==> config.mk <==
export PLATFORM = asap7
export DESIGN_NAME = fifo_write_arbiter_flat
export DESIGN_NICKNAME = d
export VERILOG_FILES = /design/src/rtl/fifo_write_arbiter_if.sv /design/src/rtl/fifo_write_arbiter.sv /design/src/flat_wrapper.sv
export SDC_FILE = /design/constraint.sdc
export NUM_CORES = 1
export LEC_CHECK = 0
export BUFFER_PORTS_ARGS = -buffer_cell BUFx2_ASAP7_75t_R
export CORE_AREA = 1 1 6.4 6.6
export CORNER = BC
export DETAILED_ROUTE_END_ITERATION = 8
export DIE_AREA = 0 0 7.4 7.6
export GPL_TIMING_DRIVEN = 1
export HOLD_SLACK_MARGIN = 12.0
export PLACE_DENSITY = 0.84
export RECOVER_POWER = 50
export SYNTH_ARGS = -nofsm -noshare
export SYNTH_HDL_FRONTEND = slang
export SYNTH_SLANG_ARGS = --single-unit
==> constraint.sdc <==
# times in ps, capacitances in fF
create_clock -name clk -period 530 [get_ports clk]
set_clock_uncertainty 10 [all_clocks]
set_input_delay 79.5 -clock clk [delete_from_list [all_inputs] [get_ports clk]]
set_output_delay 79.5 -clock clk [all_outputs]
set_load 1 [all_outputs]
==> src/rtl/fifo_write_arbiter_if.sv <==
// Requester/FIFO-write bundle shared between the requesters, the arbiter and the FIFO write port.
// The slave modport is the arbiter's view; master is the requester/FIFO environment.
interface fifo_write_arbiter_if #(
  parameter int NUM_REQ = 4,
  parameter int DATA_W  = 8
);
  logic [NUM_REQ-1:0]         req_valid;
  logic [NUM_REQ*DATA_W-1:0]  req_data;
  logic [NUM_REQ-1:0]         req_last;
  logic [NUM_REQ-1:0]         req_ready;
  logic                       fifo_full;
  logic                       fifo_write_en;
  logic [DATA_W-1:0]          fifo_write_data;
  logic                       grant_valid;
  logic [$clog2(NUM_REQ)-1:0] grant_id;

  modport master (
    output req_valid, req_data, req_last, fifo_full,
    input  req_ready, fifo_write_en, fifo_write_data, grant_valid, grant_id
  );

  modport slave (
    input  req_valid, req_data, req_last, fifo_full,
    output req_ready, fifo_write_en, fifo_write_data, grant_valid, grant_id
  );
endinterface

==> src/rtl/fifo_write_arbiter.sv <==
// Round-robin arbiter sharing the async FIFO write port among NUM_REQ requesters.
// Grants last up to MAX_BURST beats or until last; one IDLE bubble separates grants.
module fifo_write_arbiter #(
  parameter int NUM_REQ   = 4,
  parameter int DATA_W    = 8,
  parameter int MAX_BURST = 4
) (
  input  logic                 clk,
  input  logic                 rst_l,
  fifo_write_arbiter_if.slave  bus
);

  localparam int ID_W  = $clog2(NUM_REQ);
  localparam int CNT_W = (MAX_BURST > 1) ? $clog2(MAX_BURST) : 1;

  localparam logic [0:0] IDLE  = 1'b0;
  localparam logic [0:0] GRANT = 1'b1;

  localparam logic [ID_W-1:0]  LAST_ID = ID_W'(NUM_REQ - 1);
  localparam logic [CNT_W-1:0] CNT_MAX = CNT_W'(MAX_BURST - 1);

  logic [0:0]      state_q,      state_d;
  logic [ID_W-1:0] grant_id_q,   grant_id_d;
  logic [ID_W-1:0] last_grant_q, last_grant_d;
  logic [CNT_W-1:0] beat_cnt_q,  beat_cnt_d;

  logic              sel_valid;
  logic              sel_last;
  logic [DATA_W-1:0] sel_data;
  logic              xfer;
  logic              release_gnt;
  logic [ID_W:0]     pick;
  logic [NUM_REQ-1:0] ready;

  // Returns {found, index}: first valid requester above 'last', wrapping.
  // Walking the offsets downward lets the smallest offset overwrite the rest.
  function automatic logic [ID_W:0] rr_pick(input logic [NUM_REQ-1:0] valid,
                                            input logic [ID_W-1:0]    last);
    logic [ID_W:0] res;
    logic [ID_W-1:0] idx;
    res = '0;
    for (int k = NUM_REQ; k >= 1; k--) begin
      idx = ID_W'((int'(last) + k) % NUM_REQ);
      if (valid[idx]) res = {1'b1, idx};
    end
    return res;
  endfunction

  always_comb begin
    sel_valid = 1'b0;
    sel_last  = 1'b0;
    sel_data  = '0;
    for (int i = 0; i < NUM_REQ; i++) begin
      if (grant_id_q == ID_W'(i)) begin
        sel_valid = bus.req_valid[i];
        sel_last  = bus.req_last[i];
        sel_data  = bus.req_data[i*DATA_W +: DATA_W];
      end
    end
  end

  always_comb begin
    xfer        = (state_q == GRANT) && sel_valid && !bus.fifo_full;
    release_gnt = (state_q == GRANT) &&
                  ((xfer && (sel_last || (beat_cnt_q == CNT_MAX))) || !sel_valid);
    pick        = rr_pick(bus.req_valid, last_grant_q);
    ready       = '0;
    for (int i = 0; i < NUM_REQ; i++) begin
      ready[i] = xfer && (grant_id_q == ID_W'(i));
    end
  end

  always_comb begin
    state_d      = state_q;
    grant_id_d   = grant_id_q;
    last_grant_d = last_grant_q;
    beat_cnt_d   = beat_cnt_q;
    case (state_q)
      IDLE: begin
        if (pick[ID_W]) begin
          grant_id_d = pick[ID_W-1:0];
          beat_cnt_d = '0;
          state_d    = GRANT;
        end
      end
      GRANT: begin
        // A full FIFO only freezes the burst; it never forces a release.
        if (release_gnt) begin
          state_d      = IDLE;
          last_grant_d = grant_id_q;
          beat_cnt_d   = '0;
        end else if (xfer) begin
          beat_cnt_d = beat_cnt_q + CNT_W'(1);
        end
      end
      default: state_d = IDLE;
    endcase
  end

  always_ff @(posedge clk or negedge rst_l) begin
    if (!rst_l) begin
      state_q      <= IDLE;
      grant_id_q   <= LAST_ID;
      last_grant_q <= LAST_ID;
      beat_cnt_q   <= '0;
    end else begin
      state_q      <= state_d;
      grant_id_q   <= grant_id_d;
      last_grant_q <= last_grant_d;
      beat_cnt_q   <= beat_cnt_d;
    end
  end

  assign bus.req_ready       = ready;
  assign bus.fifo_write_en   = xfer;
  assign bus.fifo_write_data = sel_data;
  assign bus.grant_valid     = (state_q == GRANT);
  assign bus.grant_id        = grant_id_q;

endmodule

==> src/flat_wrapper.sv <==
// flat-port wrapper written by rule: the top's interface ports become plain ports
module fifo_write_arbiter_flat 
#(
  parameter int NUM_REQ   = 4,
  parameter int DATA_W    = 8,
  parameter int MAX_BURST = 4
)
  (clk, rst_l, bus_req_valid, bus_req_data, bus_req_last, bus_fifo_full, bus_req_ready, bus_fifo_write_en, bus_fifo_write_data, bus_grant_valid, bus_grant_id);
  fifo_write_arbiter_if #(.NUM_REQ(NUM_REQ), .DATA_W(DATA_W)) bus_i ();
  input  logic clk;
  input  logic rst_l;
  input wire logic [$bits(bus_i.req_valid)-1:0] bus_req_valid;
  input wire logic [$bits(bus_i.req_data)-1:0] bus_req_data;
  input wire logic [$bits(bus_i.req_last)-1:0] bus_req_last;
  input wire logic [$bits(bus_i.fifo_full)-1:0] bus_fifo_full;
  output wire logic [$bits(bus_i.req_ready)-1:0] bus_req_ready;
  output wire logic [$bits(bus_i.fifo_write_en)-1:0] bus_fifo_write_en;
  output wire logic [$bits(bus_i.fifo_write_data)-1:0] bus_fifo_write_data;
  output wire logic [$bits(bus_i.grant_valid)-1:0] bus_grant_valid;
  output wire logic [$bits(bus_i.grant_id)-1:0] bus_grant_id;
  assign bus_i.req_valid = bus_req_valid;
  assign bus_i.req_data = bus_req_data;
  assign bus_i.req_last = bus_req_last;
  assign bus_i.fifo_full = bus_fifo_full;
  assign bus_req_ready = bus_i.req_ready;
  assign bus_fifo_write_en = bus_i.fifo_write_en;
  assign bus_fifo_write_data = bus_i.fifo_write_data;
  assign bus_grant_valid = bus_i.grant_valid;
  assign bus_grant_id = bus_i.grant_id;
  fifo_write_arbiter #(.NUM_REQ(NUM_REQ), .DATA_W(DATA_W), .MAX_BURST(MAX_BURST)) u_core (.clk(clk), .rst_l(rst_l), .bus(bus_i));
endmodule
==> metrics.txt, run 1 <==
Post-route DRC=0; synthesis-to-layout area growth=39.1%; DR WL/cell=1.47 um; Slew @ Worst Pin=134 ps; Yosys reg bits=7; Fin. Hold Viols=0; DP HPWL=284 um; top-count cell post-synth=AO21x1; power per cell area=14600 mW/mm^2; Worst Path Max Fanout=15; Vias/cell=5.93; Hold WC Path Type=flip-flop to flip-flop; post-synth top area cell=DFFASRHQNx1; CP Class=flip-flop to primary output; full die area=56.2 um^2; worst rel slew slack=58.0%; vias in the first global route=1405; Max VDD drop=5.86 mV; status=completed; min cycle time layout=370 ps; Die Y=7.60 um; Mapped Cells=126; CP Capture Type=primary output; postcts setup bufs=0; htree depth=1; asr flop ratio synth=100%; fin crit share=69.8%; Placer Congestion=0.477; # IOs=59; Reg2Reg Depth=5; input/output buffers=58; non-filler cells, final=227; clock insertion delay at the later pin of the skew report=28 ps; cts bufs inserted=3; Syn. warnings=1; Post-Place Cells=223; Worst EP required=441 ps; # diodes=0; Final Slew Violations=0; syn avg cell area=0.109 um^2; # hold bufs at CTS=0; initial core utilization=47.4%; GRT Total Usage=7.63%; final wirelength=334 um; grt ovf=0; remaining antenna violation count after routing=0; Setup violations, final=0; Detailed Routing Iterations Pass 1=4; setup TNS=0 ps; post-synth top area share=19.4%; Layout Nets=231; Post-synth top flop=DFFASRHQNx1; Die Wd=7.40 um; share of post-route cells with drive strength above 1=61.0%; CTS Root Cell=BUFx2; r2r endpoint=u_core.beat_cnt_q[1]; CTS resizes=0; Area contributors post-synth=DFFASRHQNx1 19%, AO21x1 13%, AND2x2 12%; critical path launch point type=flip-flop; CTS sink cnt=7; Fmax=2700 MHz; P_leak=10.8 nW; Clock Path Buffers=2; CTS tree=done; Core ar.=28.9 um^2; R2R Setup Slk=213 ps; Seq/Total Area, Yosys=19.4%; clk slew on worst S/H paths=11 ps; post-synthesis instance area=13.7 um^2; FP Rows=20; r2r startpoint=u_core.bus.grant_id[0]; RSZ-0062 raised after global routing=false; arrival time worst endpoint=280 ps; Max Cap Violations=0; largest net degree at the start of global routing=28; global-route wire length before repair=557 um; CP startpoint=u_core.bus.grant_id[1]; Cell variety after synth=25; last element of the critical path=bus_req_ready[3]; total number of vias=1347; initial DRC count=21; most frequent cells after synthesis=20 x AO21x1, 18 x AND2x2, 12 x OA21x2, 12 x OR2x2, 11 x INVx1
[layout make-up]
class | count | area, um^2
multi-input combinational | 99 | 9.87
fill | 178 | 9.83
timing repair buffer | 58 | 4.23
sequential | 7 | 2.65
tap | 40 | 1.17
inverter | 12 | 0.525
tie | 7 | 0.306
clock buffer | 4 | 0.292
[where the power goes]
group / total, mW / switching [mW] / internal, mW
Clock: 0.0176 / 0.00763 / 0.00993
Combinational: 0.201 / 0.0840 / 0.117
Sequential: 0.0608 / 0.0270 / 0.0338
Total: 0.279 / 0.119 / 0.160
[stage by stage]
| step | power, mW | hold slack, ps | instance area (um^2) | worst slack [ps] | utilization (%) |
|---|---|---|---|---|---|
| floorplan | 0.224 | 33.0 | 14.0 | 260 | - |
| global placement | 0.260 | 35.2 | 18.8 | 191 | 65.0 |
| detailed placement | 0.263 | 35.5 | 18.8 | 191 | 65.0 |
| CTS | 0.280 | 35.9 | 19.1 | 160 | 66.0 |
| global route | 0.291 | 37.8 | 19.0 | 148 | 66.0 |
| finish | 0.279 | 35.7 | 19.0 | 160 | 66.0 |
[routing by layer]
metal / global-route usage [%] / wire, um / vias up
M1: - / - / 549
M4: 1.95 / 29 / 43
M5: 5.98 / 37 / 0
M6: 0 / 0 / 0
M7: 0 / 0 / -
M3: 14.9 / 164 / 89
M2: 14.7 / 103 / 666
[state kept, by name (all words and copies together) (netlist names)]
| name | cells |
|---|---|
| u_core.last_grant_q | 2 |
| u_core.bus.grant_valid | 1 |
| u_core.beat_cnt_q | 2 |
| u_core.bus.grant_id | 2 |
[worst min path at each step]
| stage | startpoint | endpoint | slack, ps | cells after the start |
|---|---|---|---|---|
| 3_5_place_dp | u_core.beat_cnt_q[1] | u_core.beat_cnt_q[1] | 35 | 1 |
| 3_3_place_gp | u_core.beat_cnt_q[1] | u_core.beat_cnt_q[1] | 35 | 1 |
| 2_1_floorplan | u_core.beat_cnt_q[1] | u_core.beat_cnt_q[1] | 33 | 1 |
| 4_1_cts | u_core.beat_cnt_q[1] | u_core.beat_cnt_q[1] | 36 | 1 |
| 5_1_grt | u_core.beat_cnt_q[1] | u_core.beat_cnt_q[1] | 38 | 1 |
| 6_report | u_core.beat_cnt_q[1] | u_core.beat_cnt_q[1] | 36 | 1 |
[cells in the final DEF (no fill, tap or decap)]
cell type / Yosys / final
AND2x2: 18 / 18
AND3x1: 3 / 3
AND4x1: 1 / 1
AO21x1: 20 / 20
AO221x1: 1 / 1
AOI211x1: 2 / 2
AOI21x1: 2 / 2
BUFx2: 6 / 62
DFFASRHQNx1: 7 / 7
INVx1: 11 / 12
NAND2x1: 6 / 6
NOR2x1: 2 / 2
NOR2x2: 1 / 1
OA211x2: 6 / 6
OA21x2: 12 / 12
OA31x2: 2 / 2
OAI21x1: 4 / 4
OAI22x1: 1 / 1
OR2x2: 12 / 12
OR3x1: 2 / 2
OR3x2: 1 / 1
OR4x1: 3 / 3
TIEHIx1: 1 / 7
[cell families after synthesis]
family	share of synthesized area (%)
other	0.319
AOI/OAI and AO/OA	39.8
DFF	19.4
buffers and inverters	8.20
and+or+nand+nor	32.3
[worst max-delay path, stage by stage, from the launching register on]
cell and delay [ps]:
DFFASRHQNx1 72, INVx1 44, OA211x2 48, OR3x2 33, OR3x1 28, NOR2x1 9, BUFx2 17
No activity file was read; power rests on OpenSTA's default activity.
==> inputs of run 2 (changes only) <==
--- a/config.mk
+++ b/config.mk
@@ -6,13 +6,13 @@
 export NUM_CORES = 1
 export LEC_CHECK = 0
 export BUFFER_PORTS_ARGS = -buffer_cell BUFx2_ASAP7_75t_R
-export CORE_AREA = 1 1 6.4 6.6
+export CORE_AREA = 1 1 6.6 6.8
 export CORNER = BC
 export DETAILED_ROUTE_END_ITERATION = 8
-export DIE_AREA = 0 0 7.4 7.6
+export DIE_AREA = 0 0 7.6 7.8
 export GPL_TIMING_DRIVEN = 1
 export HOLD_SLACK_MARGIN = 12.0
-export PLACE_DENSITY = 0.84
+export PLACE_DENSITY = 0.79
 export RECOVER_POWER = 50
 export SYNTH_ARGS = -nofsm -noshare
 export SYNTH_HDL_FRONTEND = slang
==> constraint.sdc (replaced) <==
# times in ps, capacitances in fF
create_clock -name clk -period 355 [get_ports clk]
set_clock_uncertainty 10 [all_clocks]
set_input_delay 53.25 -clock clk [delete_from_list [all_inputs] [get_ports clk]]
set_output_delay 53.25 -clock clk [all_outputs]
set_load 1 [all_outputs]
==> metrics.txt, run 2 (synthesis results as in run 1) <==
worst rel slew slack=64.7% (+6.7 points); Worst EP required=292 ps (-149 ps); initial DRC count=33 (+57%); input/output buffers=58 (unchanged); htree depth=1 (unchanged); Vias/cell=5.97 (+0.60%); Clock Path Buffers=2 (unchanged); GRT M3 Usage=14.0% (-0.88 points); Detailed Routing Iterations Pass 1=2 (-2); clock insertion delay at the later pin of the skew report=27 ps (about the same); Hold WC Path Type=input port to asynchronous set/reset pin; setup TNS=0 ps (unchanged); Post-route DRC=0 (unchanged); # diodes=0 (unchanged); GRT Max-Usage Layer=M2; Core ar.=31.5 um^2 (+9.2%); synthesis-to-layout area growth=40.8%; # IOs=59 (unchanged); share of post-route cells with drive strength above 1=61.4% (+0.41 points); CP Class=flip-flop to primary output; Slew @ Worst Pin=113 ps (-21.5 ps); Worst Path Max Fanout=12 (-3); Fin. Hold Viols=0 (unchanged); Max Cap Violations=0 (unchanged); initial core utilization=43.4% (-4.0 points); fin crit share=81.7%; remaining antenna violation count after routing=0 (unchanged); arrival time worst endpoint=227 ps (-54 ps); largest net degree at the start of global routing=22 (-21%); Setup violations, final=0 (unchanged); Layout Nets=233 (+0.87%); postcts setup bufs=0 (unchanged); Die Wd=7.60 um (+2.7%); GRT Total Usage=7.21% (-0.42 points); cts bufs inserted=3 (unchanged); Post-Place Cells=227 (+1.8%); FP Rows=21 (+5.0%); critical path launch point type=flip-flop; RSZ-0062 raised after global routing=false; global-route wire length before repair=578 um (+3.8%); M4 Use GR=2.21% (+0.26 points); Tot Pwr=0.420 mW (+50%); Final Slew Violations=0 (unchanged); non-filler cells, final=231 (+1.8%); CTS tree=done; DR WL/cell=1.50 um (+1.8%); CP Capture Type=primary output; status=completed; CTS sink cnt=7 (unchanged); P_leak=11.0 nW (+1.3%); DP HPWL=288 um (+1.4%); clk slew on worst S/H paths=11 ps (about the same); CP top delay family=simple AND/OR/NAND/NOR gates; final wirelength=346 um (+3.6%); slowest CP cell=OA211x2; Placer Congestion=0.489 (+2.4%); area of the multi-input gates=9.87 um^2 (unchanged); R2R Setup Slk=111 ps (-102 ps); CTS Root Cell=BUFx2; # hold bufs at CTS=0 (unchanged); Worst path max stage delay=43 ps (-28 ps); total number of vias=1379 (+2.4%); Fmax=3450 MHz; buffers plus inverters on the worst setup path=2 (unchanged); grt ovf=0 (unchanged); Die Y=7.80 um (+2.6%); M2 Use GR=16.9% (+2.2 points); commonest non-fill, non-tap cell in the layout=BUFx2; critical-path cell list=INVx1 -> OA211x2 -> OR3x2 -> OR3x1 -> NOR2x1 -> BUFx2; min cycle time layout=290 ps; full die area=59.3 um^2 (+5.4%); fill cell count=182 (+2.2%); power per cell area=21800 mW/mm^2 (+49%); Sequential Area=2.65 um^2 (unchanged); Max VDD drop=11.7 mV (+100%); CTS resizes=0 (unchanged); most frequent cells in the layout=62 x BUFx2, 20 x AO21x1, 18 x AND2x2; vias in the first global route=1376 (-2.1%)
-- run 2: metrics by stage --
step | area (um^2) | setup WS, ps | utilization (%) | hold slack (ps)
finish | 19.3 | 65.0 | 61.1 | 12.3
global route | 19.3 | 57.7 | 61.1 | 12.2
CTS | 19.3 | 63.9 | 61.2 | 12.3
detailed placement | 19.0 | 94.5 | 60.2 | 35.8
global placement | 19.0 | 98.4 | 60.2 | 35.7
floorplan | 14.0 | 132 | - | 17.5
-- run 2: per-layer routing --
layer	routed length, um	part of all wire, %
M4	42	12
M7	0	0
M3	153	44
M6	0	0
M2	134	39
M5	16	4.6
-- run 2: final timing paths --
| path | startpoint | endpoint | depth (start not counted) |
|---|---|---|---|
| max | u_core.bus.grant_id[1] | bus_req_ready[2] | 6 |
| min | rst_l | u_core.bus.grant_valid | 1 |
| max reg2reg | u_core.bus.grant_id[0] | u_core.beat_cnt_q[1] | 5 |
| min reg2reg | u_core.beat_cnt_q[1] | u_core.beat_cnt_q[1] | 1 |
| max in group asynchronous | rst_l | u_core.last_grant_q[0] | 1 |
| min in group clk | u_core.beat_cnt_q[1] | u_core.beat_cnt_q[1] | 1 |
-- run 2: final cells by class --
type	count	share of cell area (%)
clock buffer	4	1.51
inverter	12	2.72
multi-input combinational	99	51.2
sequential	7	13.8
tap	42	6.35
tie	7	1.59
timing repair buffer	60	22.8
-- run 2: power by group --
part	leakage [nW]	switching (mW)	internal (mW)
clock network	0.174	0.0108	0.0148
registers	0.807	0.0205	0.0504
logic	9.97	0.148	0.176
